File: src/rtl/spin_readout_pkg.sv
// Shared types for the spin readout block.
// FSM state encoding and counter sizing helper.
package spin_readout_pkg;

  typedef enum logic [2:0] {
    IDLE,
    RST,
    SETTLE,
    MEASURE,
    DONE
  } state_t;

  // A full window of mismatches must fit without wrapping.
  function automatic int cnt_width(input int window_log2);
    return window_log2 + 1;
  endfunction

endpackage

File: src/rtl/osc_sync.sv
// Per-oscillator two-flop synchronizer.
// Optional majority deglitch: SPIN_READOUT_DEGLITCH_EN.
module osc_sync (
  input  logic clk,
  input  logic rstn,
  input  logic din,
  output logic dout
);

  logic [1:0] sync;

  // Two-flop synchronizer for the asynchronous oscillator bit.
  always_ff @(posedge clk or negedge rstn) begin
    if (!rstn) sync <= '0;
    else       sync <= {sync[0], din};
  end

`ifdef SPIN_READOUT_DEGLITCH_EN
  logic [2:0] hist;

  // Three-sample history; the vote is centred on hist[1].
  always_ff @(posedge clk or negedge rstn) begin
    if (!rstn) hist <= '0;
    else       hist <= {hist[1:0], sync[1]};
  end

  assign dout = (hist[0] & hist[1]) |
                (hist[1] & hist[2]) |
                (hist[0] & hist[2]);
`else
  assign dout = sync[1];
`endif

endmodule

File: src/rtl/spin_readout.sv
// Coupled-oscillator array readout: reset, anneal, measure.
// Build option: SPIN_READOUT_DEGLITCH_EN (majority filter).
module spin_readout
  import spin_readout_pkg::*;
#(
  parameter int N             = 3,
  parameter int SETTLE_CYCLES = 1024,
  parameter int WINDOW_LOG2   = 8,
  parameter int RST_CYCLES    = 4
) (
  input  logic         clk,
  input  logic         rstn,
  input  logic         start,
  input  logic         abort,
  input  logic [N-1:0] osc_in,
  output logic         core_rstn,
  output logic         busy,
  output logic         valid,
  output logic [N-1:0] spins
);

  localparam int CW   = cnt_width(WINDOW_LOG2);
  localparam int WIN  = 2 ** WINDOW_LOG2;
  localparam int HALF = 2 ** (WINDOW_LOG2 - 1);
  localparam int M1   = (RST_CYCLES > SETTLE_CYCLES) ?
                        RST_CYCLES : SETTLE_CYCLES;
  localparam int TMAX = (M1 > WIN) ? M1 : WIN;
  localparam int TW   = $clog2(TMAX + 1);

  state_t          state;
  logic [TW-1:0]   timer;
  logic [N-1:0]    osc_s;
  logic [CW-1:0]   cnt     [1:N-1];
  logic [CW-1:0]   cnt_inc [1:N-1];
  logic [N-1:0]    hit;

  for (genvar g = 0; g < N; g++) begin : g_sync
    osc_sync u_sync (
      .clk  (clk),
      .rstn (rstn),
      .din  (osc_in[g]),
      .dout (osc_s[g])
    );
  end

  // Next mismatch counts and the majority decision per spin.
  always_comb begin
    hit = '0;
    for (int i = 1; i < N; i++) begin
      cnt_inc[i] = cnt[i] + {{(CW-1){1'b0}}, osc_s[i] ^ osc_s[0]};
      hit[i]     = cnt_inc[i] > CW'(HALF);
    end
  end

  // Run sequencer with registered outputs and mismatch counters.
  always_ff @(posedge clk or negedge rstn) begin
    if (!rstn) begin
      state     <= IDLE;
      timer     <= '0;
      core_rstn <= 1'b0;
      busy      <= 1'b0;
      valid     <= 1'b0;
      spins     <= '0;
      for (int i = 1; i < N; i++) cnt[i] <= '0;
    end else begin
      unique case (state)
        IDLE, DONE: begin
          if (start) begin
            state     <= RST;
            timer     <= '0;
            core_rstn <= 1'b0;
            busy      <= 1'b1;
            valid     <= 1'b0;
          end
        end
        RST: begin
          if (abort) begin
            state     <= IDLE;
            core_rstn <= 1'b0;
            busy      <= 1'b0;
          end else if (timer == TW'(RST_CYCLES - 1)) begin
            state     <= SETTLE;
            timer     <= '0;
            core_rstn <= 1'b1;
          end else begin
            timer <= timer + TW'(1);
          end
        end
        SETTLE: begin
          if (abort) begin
            state     <= IDLE;
            core_rstn <= 1'b0;
            busy      <= 1'b0;
          end else if (timer == TW'(SETTLE_CYCLES - 1)) begin
            state <= MEASURE;
            timer <= '0;
            for (int i = 1; i < N; i++) cnt[i] <= '0;
          end else begin
            timer <= timer + TW'(1);
          end
        end
        MEASURE: begin
          if (abort) begin
            state     <= IDLE;
            core_rstn <= 1'b0;
            busy      <= 1'b0;
          end else begin
            for (int i = 1; i < N; i++) cnt[i] <= cnt_inc[i];
            if (timer == TW'(WIN - 1)) begin
              state <= DONE;
              timer <= '0;
              busy  <= 1'b0;
              valid <= 1'b1;
              spins <= hit;
            end else begin
              timer <= timer + TW'(1);
            end
          end
        end
        default: begin
          state     <= IDLE;
          core_rstn <= 1'b0;
          busy      <= 1'b0;
        end
      endcase
    end
  end

endmodule

File: config.mk
export PLATFORM = ihp-sg13g2
export DESIGN_NAME = spin_readout
export DESIGN_NICKNAME = d
export VERILOG_FILES = /design/src/rtl/spin_readout_pkg.sv /design/src/rtl/osc_sync.sv /design/src/rtl/spin_readout.sv
export SDC_FILE = /design/constraint.sdc
export NUM_CORES = 1
export LEC_CHECK = 0
export BUFFER_PORTS_ARGS = -buffer_cell sg13g2_buf_2
export CORE_MARGIN = 22
export CORE_UTILIZATION = 25
export CTS_BUF_LIST = sg13g2_buf_4 sg13g2_buf_8
export CTS_CLUSTER_DIAMETER = 60
export DETAILED_ROUTE_END_ITERATION = 6
export SYNTH_ARGS = -nofsm -noshare
export SYNTH_HDL_FRONTEND = slang
export SYNTH_SLANG_ARGS = --single-unit
File: constraint.sdc
create_clock -name clk -period 2.42 [get_ports clk]
set_input_delay 0.484 -clock clk [delete_from_list [all_inputs] [get_ports clk]]
set_output_delay 0.484 -clock clk [all_outputs]
set_load 0.005 [all_outputs]
## Yosys cells after proc, flatten, opt, wreduce, memory -nomap -nowiden

Index checks and enable logic that the tools add are counted.

| cells by class | value |
|---|---|
| add/sub/neg operators | 3 |
| $lt $le $gt $ge | 2 |
| equal/unequal tests | 18 |
| multiplexer cells | 32 |
| bitwise gates (word level) | 3 |
| reductions and logical operators | 14 |

Operator list:

| cell | number |
|---|---|
| $mux W11 | 7 |
| $mux W18 | 3 |
| $pmux W11 S4 | 1 |
| $pmux W18 S2 | 1 |
| $mux W3 | 7 |
| $add A9 B1 Y9 | 2 |
| $gt A9 B8 Y1 const B | 2 |
| $ne A2 B2 Y1 const B | 6 |
| $pmux W3 S4 | 1 |
| $reduce_and A4 Y1 | 3 |
| $add A11 B1 Y11 const B | 1 |
| $eq A11 B10 Y1 const B | 1 |
| $eq A11 B2 Y1 const B | 1 |
| $eq A11 B8 Y1 const B | 1 |
| $mux W1 | 9 |
| $ne A3 B3 Y1 const B | 3 |
| $reduce_and A3 Y1 | 3 |
| $eq A3 B2 Y1 const B | 2 |
| $pmux W1 S3 | 2 |
| $reduce_or A2 Y1 | 3 |
| $reduce_and A5 Y1 | 1 |
| $ne A2 B1 Y1 const B | 2 |
| $reduce_bool A2 Y1 | 2 |
| $reduce_bool A4 Y1 | 1 |
| 6 further kinds | 7 |

| storage, ports and cells | value |
|---|---|
| bits in registers | 43 |
| output and inout bits | 6 |
| logic and storage cells | 83 |

## Logic depth before layout (Yosys ltp)

Gate-level depths: netlist of the first run.

| depth | value |
|---|---|
| depth in word-level cells | 4 |
| depth in mapped cells | 8 |
| depth with buffers taken out | 5 |

## Modules after synthesis

A second synthesis of the first run with hierarchy kept.

| second synthesis, totals | value |
|---|---|
| cell total of the unflattened synthesis | 279 |
| area total of the unflattened synthesis | 4488.4 um2 |

By module, submodules not included:

| module | times used | cells an instance | area each (um2) | seq. area each (um2) |
|---|---|---|---|---|
| spin_readout | 1 | 273 | 4194.4 | 1812.6 |
| osc_sync | 3 | 2 | 98.0 | 98.0 |

## Worst setup path after synthesis of the first run

No wires, ideal clock.

| path | value |
|---|---|
| path type | input to register |
| from | input port abort |
| to | register timer[2] |
| library setup time | 117 ps |
| arrival | 1216 ps |
| slack | 1087 ps |
| stages | 6 |
| buffers on the path | 1 |
| cells stage by stage | buf_8 > or2_1 > mux2_1 > or3_1 > a221oi_1 > a21o_1 |

| on the way | value |
|---|---|
| cells in the longest elaborated chain, start to end | 2 |
| elaborated cells on any way between the ends | 4 |
| classes of those cells | eq/ne (3); reduce/logical (1) |

RTL lines:

| item | RTL line | text |
|---|---|---|
| from (decl) | spin_readout.sv:14 | `input logic abort,` |
| $ne A2 B2 Y1 (no line) | - |  |
| $reduce_and A5 Y1 (no line) * | - |  |
| to (signal assigned) | spin_readout.sv:86 | `timer <= timer + TW'(1);` |
| to (signal assigned) | spin_readout.sv:99 | `timer <= timer + TW'(1);` |
| to (signal assigned) | spin_readout.sv:116 | `timer <= timer + TW'(1);` |
| to (decl) | spin_readout.sv:31 | `logic [TW-1:0] timer;` |

Mark *: on every way between the ends. The rest lies on a longest branch, timed or not.
A chain may end at the register's enable or synchronous reset.

## Worst setup path after layout of the first run

| path | value |
|---|---|
| from | register g_sync[0].u_sync.sync[1] |
| to | register cnt[17] (netlist bit) |

| on the way | value |
|---|---|
| cells in the longest elaborated chain, start to end | 4 |

RTL lines:

| item | RTL line | text |
|---|---|---|
| from (decl) | osc_sync.sv:10 | `logic [1:0] sync;` |
| from (signal assigned) | osc_sync.sv:15 | `else sync <= {sync[0], din};` |
| $xor A1 B1 Y1 | spin_readout.sv:50 | `cnt_inc[i] = cnt[i] + {{(CW-1){1'b0}}, osc_s[i] ^ osc_s[0]};` |
| $add A9 B1 Y9 | spin_readout.sv:50 |  |
| $mux W18 | spin_readout.sv:103 | `if (abort) begin` |
| $pmux W18 S2 | spin_readout.sv:66 | `unique case (state)` |
| to (decl) | spin_readout.sv:33 | `logic [CW-1:0] cnt [1:N-1];` |

Every way passes these cells. The select of a mux whose other input is x is not followed.

==> reports/qor.log, run 1 <==
INFO  grt            grt_remaining_overflow=0
INFO  flow_run       drv_cap=0
INFO  sta            grt_setup_unrepaired=false
INFO  sta            fmax=739.9MHz
INFO  min_path       timing.hold.worst.class=flip-flop to flip-flop
INFO  routing        via_per_inst=6.646
INFO  cells_and_area count_of_fill_cells_added_during_filler_insertion=1154
INFO  clock_tree     clkSinkCount=43
INFO  routing        route.final.wire_length=7.238mm
INFO  min_path       whs_endpoint=g_sync[1].u_sync.sync[1]
INFO  die            die_area=0.03106sqmm
INFO  grt            grt_antenna_before_repair=0
INFO  sta            finalCriticalPeriod=1.352ns
INFO  routing        route.vias.total=1954
INFO  die            die_w=176.2microns
INFO  routing        final_antenna_net_count=0
INFO  setup_path     timing.reg2reg.worst_path_depth=5
INFO  power          share_of_power_burned_in_the_clock_network=17.9%
INFO  setup_path     critical-path-top-delay-family=simple AND/OR/NAND/NOR gates
INFO  setup_path     start_kind=flip-flop
INFO  logic_synthesis synth.lib_cells_used.distinct=37
INFO  sta            finalHoldViolCount=0
INFO  die            fp-row-count=34
INFO  logic_synthesis dominantRegCellSynth=dfrbpq_1
INFO  clock_tree     cts.htree.levels=3
INFO  power          leakage_dissipation=786.1nW
INFO  clock_tree     clock_tree.buffer_depth=2
INFO  cells_and_area nets=298
INFO  logic_synthesis yosys_warnings=1
INFO  die            floorplan.io_pins=13
INFO  setup_path     reg2reg_slack=1.07ns
INFO  power          netSwitchingFraction=22.78%
INFO  logic_synthesis yosysSeqAreaShare=48.20%
INFO  sta            final_min_period_over_clock_period=55.85%
INFO  logic_synthesis synthMostInstantiatedCell=dfrbpq_1
INFO  cells_and_area finish.utilization=27.23%
INFO  routing        first_iter_violations=153
INFO  grt            grtUsageTotal=3.446%
INFO  setup_path     stages_on_the_worst_setup_path=5
INFO  logic_synthesis netlist_area=0.004371sqmm
INFO  setup_path     endpoint_type_of_the_worst_setup_path=flip-flop
INFO  clock_tree     tritoncts_clock_tree=done
INFO  power          cellPowerDensity=365.2mW/mm^2
INFO  sta            skew=0.006095ns
INFO  grt            grt_pass1_vias=2077
INFO  power          power_switching=0.3842mW
INFO  die            die_height=176.2microns
INFO  placed_design  hpwlAfterDp=5.415mm
INFO  setup_path     critical_path.startpoint=g_sync[0].u_sync.sync[1]
INFO  logic_synthesis ys_seq_elements=43
INFO  min_path       hold_path_startpoint=g_sync[1].u_sync.sync[0]
INFO  status         result_of_the_run=finished, final reports clean
INFO  setup_path     cpPeakStageDelay=0.33ns
INFO  die            core-area=0.01696sqmm
INFO  routing        routed-wl-metal4=163microns
INFO  logic_synthesis synth_common_cells=dfrbpq_1, nor3_1, o21ai_1, inv_1
INFO  grt            global_route_wire_length_before_repair=12.48mm
INFO  sta            tightest_slew=0.3360ns
INFO  logic_synthesis synth.largest_area_cell=dfrbpq_1
INFO  clock_tree     quantity_of_gates_resized_following_cts=0
INFO  setup_path     critPathArrivalTime=1.47ns
INFO  routing        routed_wire_length_per_instance=24.62microns
INFO  die            n_tap_cell=0
INFO  routing        metal3WireLength=3.034mm
INFO  power          power_report.internal_total=1.302mW
INFO  setup_path     critical_path.n_buffers_inverters=0
INFO  sta            fanout_violations=0
INFO  clock_tree     cts.hold.buffers_added=0
INFO  power          share_seq_of_total_power=65.4%
INFO  routing        remaining_drc_errors=0
INFO  cells_and_area synthToLayoutAreaGrowth=5.687%
INFO  clock_tree     post-cts-setup-buffer-count=0
INFO  routing        firstDrtPassIters=4
INFO  setup_path     required_time_reported_for_the_critical_path_endpoint=2.53ns
INFO  clock_tree     clock-root-buffer=buf_4
INFO  logic_synthesis gate_count_post_synth=260
INFO  setup_path     critical_path_class=flip-flop to flip-flop
INFO  placed_design  gp_congestion=0.4805
INFO  grt            grt_max_degree=9
INFO  routing        detail_route.wirelength.metal2=4.041mm
INFO  power          combinationalPowerShare=16.7%
INFO  logic_synthesis synthesis.nets=267
INFO  setup_path     timing.critical_path.cells=xor2_1, nand3_1, or4_1, a21oi_1, a21o_1
INFO  logic_synthesis syn_avg_cell_area=16.81squm
INFO  die            initial_core_util=25.76%
INFO  routing        routed.top_layer=Metal4
INFO  clock_tree     cts-buffers-inserted=9
INFO  clock_tree     clkLatencyLatePin=0.23ns
INFO  min_path       hold-path-cell-count=0
INFO  power          peakVddDrop=2.977mV
INFO  sta            final_layout_setup_total_negative_slack=0ns
INFO  placed_design  portBuffers=11
INFO  logic_synthesis netlist_top_cells_area=dfrbpq_1, mux2_1, nor3_1
INFO  cells_and_area drive_above_1_share=9.864%
INFO  setup_path     r2r_end=cnt[17]
INFO  setup_path     critPathSlowestCell=nand3_1
INFO  sta            slew_headroom=86.60%
INFO  logic_synthesis post-synth-top-area-fraction=48.20%
INFO  sta            finalSetupViolCount=0
INFO  cells_and_area ant_cells=0
INFO  setup_path     worstReg2RegStart=g_sync[0].u_sync.sync[1]
INFO  clock_tree     clk_pin_slew=0.04ns
INFO  sta            slew_viol_final=0
INFO  setup_path     crit_path_max_fanout=8
## per-stage QoR
stage	hold WS [ns]	setup slack, ns	area, sq um	cells	power (mW)
2_1_floorplan	0.1836	1.087	4371	260	1.327
3_3_place_gp	0.1840	1.001	4462	280	1.386
3_5_place_dp	0.1842	0.9653	4462	280	1.394
4_1_cts	0.1930	1.057	4619	294	1.697
5_1_grt	0.1991	0.9136	4619	294	1.766
6_report	0.1916	1.068	4619	294	1.687
## state kept, by name (all words and copies together) (netlist names)
signal,cells
core_rstn,1
spins,2
cnt,18
state,3
g_sync.u_sync.sync,6
valid,1
timer,11
busy,1
## how the worst max path moves through the flow
stage,end,slack [ns]
after floorplan,timer[2],1.09
after global placement,timer[2],1.00
after detailed placement,timer[2],0.97
after CTS,cnt[8],1.06
after global routing,cnt[6],0.91
final,cnt[17],1.07
## per-layer routing
| metal | vias up | GRT usage [%] |
|---|---|---|
| Metal1 | 1040 | - |
| Metal2 | 882 | 9.448 |
| Metal3 | 32 | 4.891 |
| Metal4 | 0 | 0 |
| Metal5 | - | 0 |
## power groups by stage
stage	combinational, mW	clock, mW	sequential (mW)
floorplan	0.231	0	1.10
global placement	0.277	0	1.11
detailed placement	0.280	0	1.11
CTS	0.282	0.314	1.10
global route	0.316	0.341	1.11
finish	0.282	0.302	1.10
## worst register-to-register path: cells and delay by family, from the launching register on
kind | cells | stage delay (ns)
flip-flops | 1 | 0.20
XOR/XNOR | 1 | 0.30
AO/OA/AOI/OAI | 2 | 0.17
AND/OR/NAND/NOR | 2 | 0.58
## cell usage in the layout (no fill, tap or decap), drive strengths merged, types with 9 or more instances in the layout
cell     n
inv     24
nand3   16
o21ai   19
dfrbpq  43
a21o     9
mux2    15
buf     42
nand4   11
a21oi   13
a22oi   15
nand2   16
nor3    26
## logic make-up after synthesis
family | synth area share (%)
and+or+nand+nor | 24.25
AOI/OAI and AO/OA | 13.44
DFF | 48.20
buffers and inverters | 6.352
muxes | 6.269
xor gates and xnor gates | 1.329
other | 0.1661
## cell type report
class                      instances  area [sq um]  area share, %
clock buffer                       9         130.6          2.828
clock inverter                     5         27.22         0.5892
inverter                          19         108.9          2.357
multi-input combinational        184          1980          42.85
sequential                        43          2107          45.60
tie                                1         7.258         0.1571
timing repair buffer              33         259.5          5.617
(Power assumes the default switching activity.)
==> inputs of run 2 (changes only) <==
==> constraint.sdc (replaced) <==
create_clock -name clk -period 1.1 [get_ports clk]
set_input_delay 0.22 -clock clk [delete_from_list [all_inputs] [get_ports clk]]
set_output_delay 0.22 -clock clk [all_outputs]
set_load 0.005 [all_outputs]
==> reports/qor.log, run 2 (same netlist as run 1, synthesis figures left out) <==
INFO  cells_and_area layout_common_cells=buf_1, dfrbpq_1, nor3_1, inv_1, buf_2
INFO  sta            final_layout_setup_total_negative_slack=0ns
INFO  setup_path     required_time_reported_for_the_critical_path_endpoint=1.22ns
INFO  setup_path     endpoint_type_of_the_worst_setup_path=flip-flop
INFO  placed_design  portBuffers=11
INFO  grt            grt_max_degree=9
INFO  power          cellPowerDensity=757.7mW/mm^2
INFO  cells_and_area ant_cells=0
INFO  cells_and_area count_of_fill_cells_added_during_filler_insertion=1143
INFO  routing        final_antenna_net_count=0
INFO  sta            finalSetupViolCount=0
INFO  sta            grt_setup_unrepaired=true
INFO  routing        metal3WireLength=3.558mm
INFO  routing        first_iter_violations=74
INFO  routing        firstDrtPassIters=4
INFO  setup_path     critPathSlowestCell=dfrbpq_2
INFO  clock_tree     cts-buffers-inserted=9
INFO  sta            slew_viol_final=0
INFO  sta            slew_headroom=88.62%
INFO  status         result_of_the_run=finished, final reports clean
INFO  die            core-area=0.01696sqmm
INFO  grt            grt_remaining_overflow=0
INFO  routing        via_per_inst=6.389
INFO  sta            fanout_violations=0
INFO  die            floorplan.io_pins=13
INFO  clock_tree     clock_tree.buffer_depth=2
INFO  setup_path     critical_path_class=flip-flop to flip-flop
INFO  clock_tree     tritoncts_clock_tree=done
INFO  setup_path     worstReg2RegStart=timer[1]
INFO  grt            grt_pass1_vias=2097
INFO  setup_path     timing.critical_path.cells=nand4_1, buf_2, nor3_2, a21oi_2, buf_8, a22oi_1, inv_1
INFO  die            die_area=0.03106sqmm
INFO  routing        routed-wl-metal4=178microns
INFO  grt            grt_antenna_before_repair=0
INFO  grt            grtUsageTotal=3.442%
INFO  placed_design  gp_congestion=0.4709
INFO  setup_path     critical_path.n_buffers_inverters=3
INFO  clock_tree     cts.htree.levels=3
INFO  die            fp-row-count=34
INFO  sta            finalCriticalPeriod=1.077ns
INFO  setup_path     crit_path_max_fanout=8
INFO  routing        route.final.wire_length=7.882mm
INFO  die            initial_core_util=25.76%
INFO  sta            tightest_slew=0.2854ns
INFO  routing        remaining_drc_errors=0
INFO  power          peakVddDrop=6.497mV
INFO  clock_tree     cts.hold.buffers_added=0
INFO  flow_run       drv_cap=0
INFO  die            die_height=176.2microns
INFO  min_path       hold_path_startpoint=osc_in[2]
INFO  setup_path     critical_path.startpoint=timer[1]
INFO  sta            finalHoldViolCount=0
INFO  cells_and_area largest_register_ff_count=18
INFO  cells_and_area drive_above_1_share=17.25%
INFO  die            die_w=176.2microns
INFO  cells_and_area nets=346
INFO  cells_and_area largestRegisters=cnt: 18 flops, timer: 11 flops, g_sync.u_sync.sync: 6 flops
INFO  cells_and_area final_area=0.005089sqmm
INFO  sta            final_min_period_over_clock_period=97.92%
INFO  placed_design  placement.cell_area=0.004783sqmm
INFO  setup_path     start_kind=flip-flop
INFO  cells_and_area largest_register=cnt
INFO  clock_tree     clkLatencyLatePin=0.24ns
INFO  setup_path     critPathArrivalTime=1.20ns
INFO  clock_tree     clk_pin_slew=0.05ns
INFO  setup_path     cpPeakStageDelay=0.21ns
INFO  placed_design  hpwlAfterDp=5.768mm
INFO  grt            global_route_wire_length_before_repair=12.22mm
INFO  sta            skew=0.006646ns
INFO  power          leakage_dissipation=761.2nW
INFO  cells_and_area synthToLayoutAreaGrowth=16.44%
INFO  cells_and_area mostFrequentLayoutCell=buf_1
INFO  routing        routed_wire_length_per_instance=23.05microns
INFO  die            n_tap_cell=0
INFO  clock_tree     clock-root-buffer=buf_4
INFO  clock_tree     clkSinkCount=43
INFO  routing        route.vias.total=2185
INFO  sta            fmax=928.4MHz
INFO  setup_path     critical-path-top-delay-family=buffers and inverters
INFO  min_path       timing.hold.worst.class=input pin to flip-flop
INFO  routing        detail_route.wirelength.metal2=4.145mm
run 2: cell count changes in the layout (fill, tap and decap cells not counted), sizes merged:
cell,delta
buf,+48
run 2: what timing repair did:
item,4_1_cts,5_1_grt
endpoints found under the hold margin,0,0
endpoints found under the setup margin,18,28
pin swaps,2,7
gates resized for setup,7,13
setup buffers,3,6
run 2: through the flow:
step	util (%)	std cells	worst slack [ns]	hold WS, ns	power, mW
final	30.00	342	0.02284	0.07037	3.856
after global routing	30.00	342	-0.07035	0.03305	4.035
after CTS	29.41	336	0.0007061	0.05453	3.865
after detailed placement	28.19	319	0.002380	0.1842	3.161
after global placement	28.19	319	0.008216	0.1854	3.139
after floorplan	-	260	0.0006730	0.1836	2.919
run 2: worst paths after layout:
| kind | end | slack, ns | cells after the start |
|---|---|---|---|
| max in group asynchronous | cnt[0] | 0.57 | 3 |
| max reg2reg | cnt[3] | 0.02 | 7 |
| min in group asynchronous | cnt[14] | 0.22 | 1 |
| max | cnt[3] | 0.02 | 7 |
| min reg2reg | g_sync[1].u_sync.sync[1] | 0.20 | 0 |
| min | g_sync[2].u_sync.sync[0] | 0.07 | 1 |
run 2: power breakdown:
group          total, mW  switching [mW]  internal, mW
Clock              0.683           0.368         0.314
Sequential          2.38          0.0764          2.30
Combinational      0.795           0.465         0.330
Total               3.86           0.909          2.95
run 2: metal layers:
metal	share of wire [%]	GRT usage, %
Metal5	0	0
Metal4	2.3	0
Metal3	45	5.753
Metal2	53	8.305
run 2: final cells by class:
| class | instances | area, sq um | area share (%) |
|---|---|---|---|
| Inverter | 19 | 108.9 | 2.139 |
| Tie cell | 1 | 7.258 | 0.1426 |
| Sequential cell | 43 | 2121 | 41.68 |
| Clock buffer | 9 | 130.6 | 2.567 |
| Multi-Input combinational cell | 184 | 2001 | 39.32 |
| Timing Repair Buffer | 81 | 693.1 | 13.62 |
| Clock inverter | 5 | 27.22 | 0.5348 |
==> inputs of run 3 (changes only) <==
--- a/config.mk
+++ b/config.mk
@@ -7,10 +7,11 @@
 export LEC_CHECK = 0
 export BUFFER_PORTS_ARGS = -buffer_cell sg13g2_buf_2
 export CORE_MARGIN = 22
-export CORE_UTILIZATION = 25
+export CORE_UTILIZATION = 45
 export CTS_BUF_LIST = sg13g2_buf_4 sg13g2_buf_8
 export CTS_CLUSTER_DIAMETER = 60
 export DETAILED_ROUTE_END_ITERATION = 6
+export PLACE_DENSITY = 0.66
 export SYNTH_ARGS = -nofsm -noshare
 export SYNTH_HDL_FRONTEND = slang
 export SYNTH_SLANG_ARGS = --single-unit
==> reports/qor.log, run 3 (same netlist as run 1, synthesis figures left out) <==
INFO  status         result_of_the_run=finished, final reports clean
INFO  die            floorplan.io_pins=13
INFO  sta            tightest_slew=0.2643ns
INFO  setup_path     path_common_cell=or4_1
INFO  cells_and_area largestRegisters=cnt: 18 flops, timer: 11 flops, g_sync.u_sync.sync: 6 flops
INFO  routing        remaining_drc_errors=0
INFO  grt            grt_antenna_before_repair=0
INFO  flow_run       drv_cap=0
INFO  power          combinationalPowerShare=21.1%
INFO  clock_tree     tritoncts_clock_tree=done
INFO  cells_and_area mostFrequentLayoutCell=buf_1
INFO  clock_tree     cts-buffers-inserted=9
INFO  die            die_height=142.6microns
INFO  setup_path     required_time_reported_for_the_critical_path_endpoint=1.21ns
INFO  grt            grt_remaining_overflow=0
INFO  routing        route.vias.total=2165
INFO  power          p_total=3.844mW
INFO  setup_path     cpPeakStageDelay=0.27ns
INFO  cells_and_area synthToLayoutAreaGrowth=17.06%
INFO  clock_tree     clkLatencyLatePin=0.23ns
INFO  placed_design  gp_congestion=0.4935
INFO  die            n_tap_cell=0
INFO  grt            use_metal3=8.492%
INFO  setup_path     critical-path-top-delay-family=simple AND/OR/NAND/NOR gates
INFO  cells_and_area largest_register=cnt
INFO  power          cellPowerDensity=751.4mW/mm^2
INFO  clock_tree     clock_tree.buffer_depth=2
INFO  sta            slew_viol_final=0
INFO  setup_path     start_kind=flip-flop
INFO  cells_and_area nets=349
INFO  sta            skew=0.005679ns
INFO  power          power_switching=0.8854mW
INFO  die            fp-row-count=25
INFO  clock_tree     cts.hold.buffers_added=0
INFO  clock_tree     cts.htree.levels=3
INFO  routing        metal3WireLength=3.426mm
INFO  power          netSwitchingFraction=23.03%
INFO  grt            gr_layer_usage_metal2=14.06%
INFO  sta            finalHoldViolCount=0
INFO  sta            finalCriticalPeriod=1.070ns
INFO  die            core-area=0.009299sqmm
INFO  sta            fanout_violations=0
INFO  setup_path     critical_path_class=flip-flop to flip-flop
INFO  routing        routed-wl-metal4=202microns
INFO  power          leakage_dissipation=286.5nW
INFO  routing        final_antenna_net_count=0
INFO  cells_and_area ant_cells=0
INFO  power          share_seq_of_total_power=61.7%
INFO  sta            final_min_period_over_clock_period=97.31%
INFO  cells_and_area drive_above_1_share=18.55%
INFO  die            initial_core_util=47.00%
INFO  sta            fmax=934.2MHz
INFO  clock_tree     clk_pin_slew=0.04ns
INFO  grt            globalRoute.busiestLayer=Metal2
INFO  die            die_area=0.02032sqmm
INFO  sta            fin_ws=0.02960ns
INFO  placed_design  hpwlAfterDp=5.664mm
INFO  power          share_of_power_burned_in_the_clock_network=17.2%
INFO  power          peakVddDrop=5.020mV
INFO  setup_path     crit_path_max_fanout=4
INFO  grt            global_route_wire_length_before_repair=12.50mm
INFO  cells_and_area largest_register_ff_count=18
INFO  setup_path     critical_path.n_buffers_inverters=0
INFO  clock_tree     clkSinkCount=43
INFO  setup_path     critPathSlowestCell=or4_1
INFO  routing        detail_route.wirelength.metal2=4.108mm
INFO  routing        firstDrtPassIters=4
INFO  placed_design  place_worst_setup_slack=0.001140ns
INFO  setup_path     endpoint_type_of_the_worst_setup_path=flip-flop
INFO  setup_path     critPathArrivalTime=1.18ns
INFO  die            die_w=142.6microns
INFO  routing        via_per_inst=6.275
INFO  power          power_report.internal_total=2.959mW
INFO  sta            finalSetupViolCount=0
INFO  routing        route.final.wire_length=7.755mm
INFO  grt            grt_max_degree=9
INFO  setup_path     timing.critical_path.cells=or4_1, or4_1, o21ai_1, and3_1
INFO  placed_design  portBuffers=11
INFO  routing        routed_wire_length_per_instance=22.48microns
INFO  clock_tree     clock-root-buffer=buf_4
INFO  cells_and_area layout_common_cells=buf_1, dfrbpq_1, buf_2, inv_1, nor3_1
INFO  min_path       timing.hold.worst.class=input pin to flip-flop
INFO  sta            slew_headroom=89.46%
INFO  grt            grt_util_metal4=0%
INFO  grt            grt_pass1_vias=2163
INFO  cells_and_area finish.utilization=55.02%
INFO  routing        first_iter_violations=151
INFO  sta            grt_setup_unrepaired=true
INFO  grt            grtUsageTotal=5.462%
-- run 3: cell types whose count changed in the layout (fill, tap and decap cells not counted), moves of 2 or more --
cell | before | now
buf_2 | 23 | 28
buf_1 | 53 | 48
buf_4 | 11 | 16
buf_8 | 3 | 1
-- run 3: final cells by class --
type | count | area [sq um]
Fill cell | 522 | 4182
Sequential cell | 43 | 2119
Multi-Input combinational cell | 184 | 1996
Timing Repair Buffer | 84 | 727.6
Clock buffer | 9 | 130.6
Inverter | 19 | 108.9
Clock inverter | 5 | 27.22
Tie cell | 1 | 7.258
-- run 3: stage by stage --
stage / cell area (sq um) / hold slack (ns) / TNS [ns] / cells
4_1_cts: 4984 / 0.06658 / 0 / 333
2_1_floorplan: 4371 / 0.1836 / 0 / 260
3_3_place_gp: 4826 / 0.1853 / 0 / 319
5_1_grt: 5117 / 0.05192 / -0.1658 / 345
6_report: 5117 / 0.07696 / 0 / 345
3_5_place_dp: 4826 / 0.1842 / 0 / 319
-- run 3: what timing repair did --
item / 4_1_cts / 5_1_grt
setup buffers: 0 / 12
endpoints found under the setup margin: 0 / 28
resized for setup: 0 / 15
-- run 3: path summary, 6_finish.rpt --
| check | from | to | slack, ns | cells past startpoint |
|---|---|---|---|---|
| worst min-delay path | osc_in[1] | g_sync[1].u_sync.sync[0] | 0.08 | 1 |
| worst max register to register | timer[4] | state[1] | 0.03 | 4 |
| worst min register to register | g_sync[0].u_sync.sync[0] | g_sync[0].u_sync.sync[1] | 0.20 | 0 |
| min in group asynchronous | rstn | cnt[2] | 0.21 | 1 |
| worst max-delay path | timer[4] | state[1] | 0.03 | 4 |
| max in group asynchronous | rstn | timer[10] | 0.58 | 3 |
-- run 3: metal layers --
metal | vias up | part of all wire (%)
Metal1 | 1146 | -
Metal2 | 966 | 53
Metal3 | 51 | 44
Metal4 | 2 | 2.6
Metal5 | - | 0.22
-- run 3: power groups by stage --
stage                     registers, mW  logic (mW)  clock network (mW)
after CTS                          2.37       0.778               0.683
final                              2.37       0.810               0.662
after floorplan                    2.41       0.509                   0
after detailed placement           2.40       0.775                   0
after global routing               2.38       0.891               0.742
after global placement             2.39       0.759                   0
-- run 3: worst reg2reg max path: cells and delay by family, from the launching register on --
family           cells  stage delay, ns
AND/OR/NAND/NOR      3            0.63
flip-flops           1            0.20
AO/OA/AOI/OAI        1            0.13
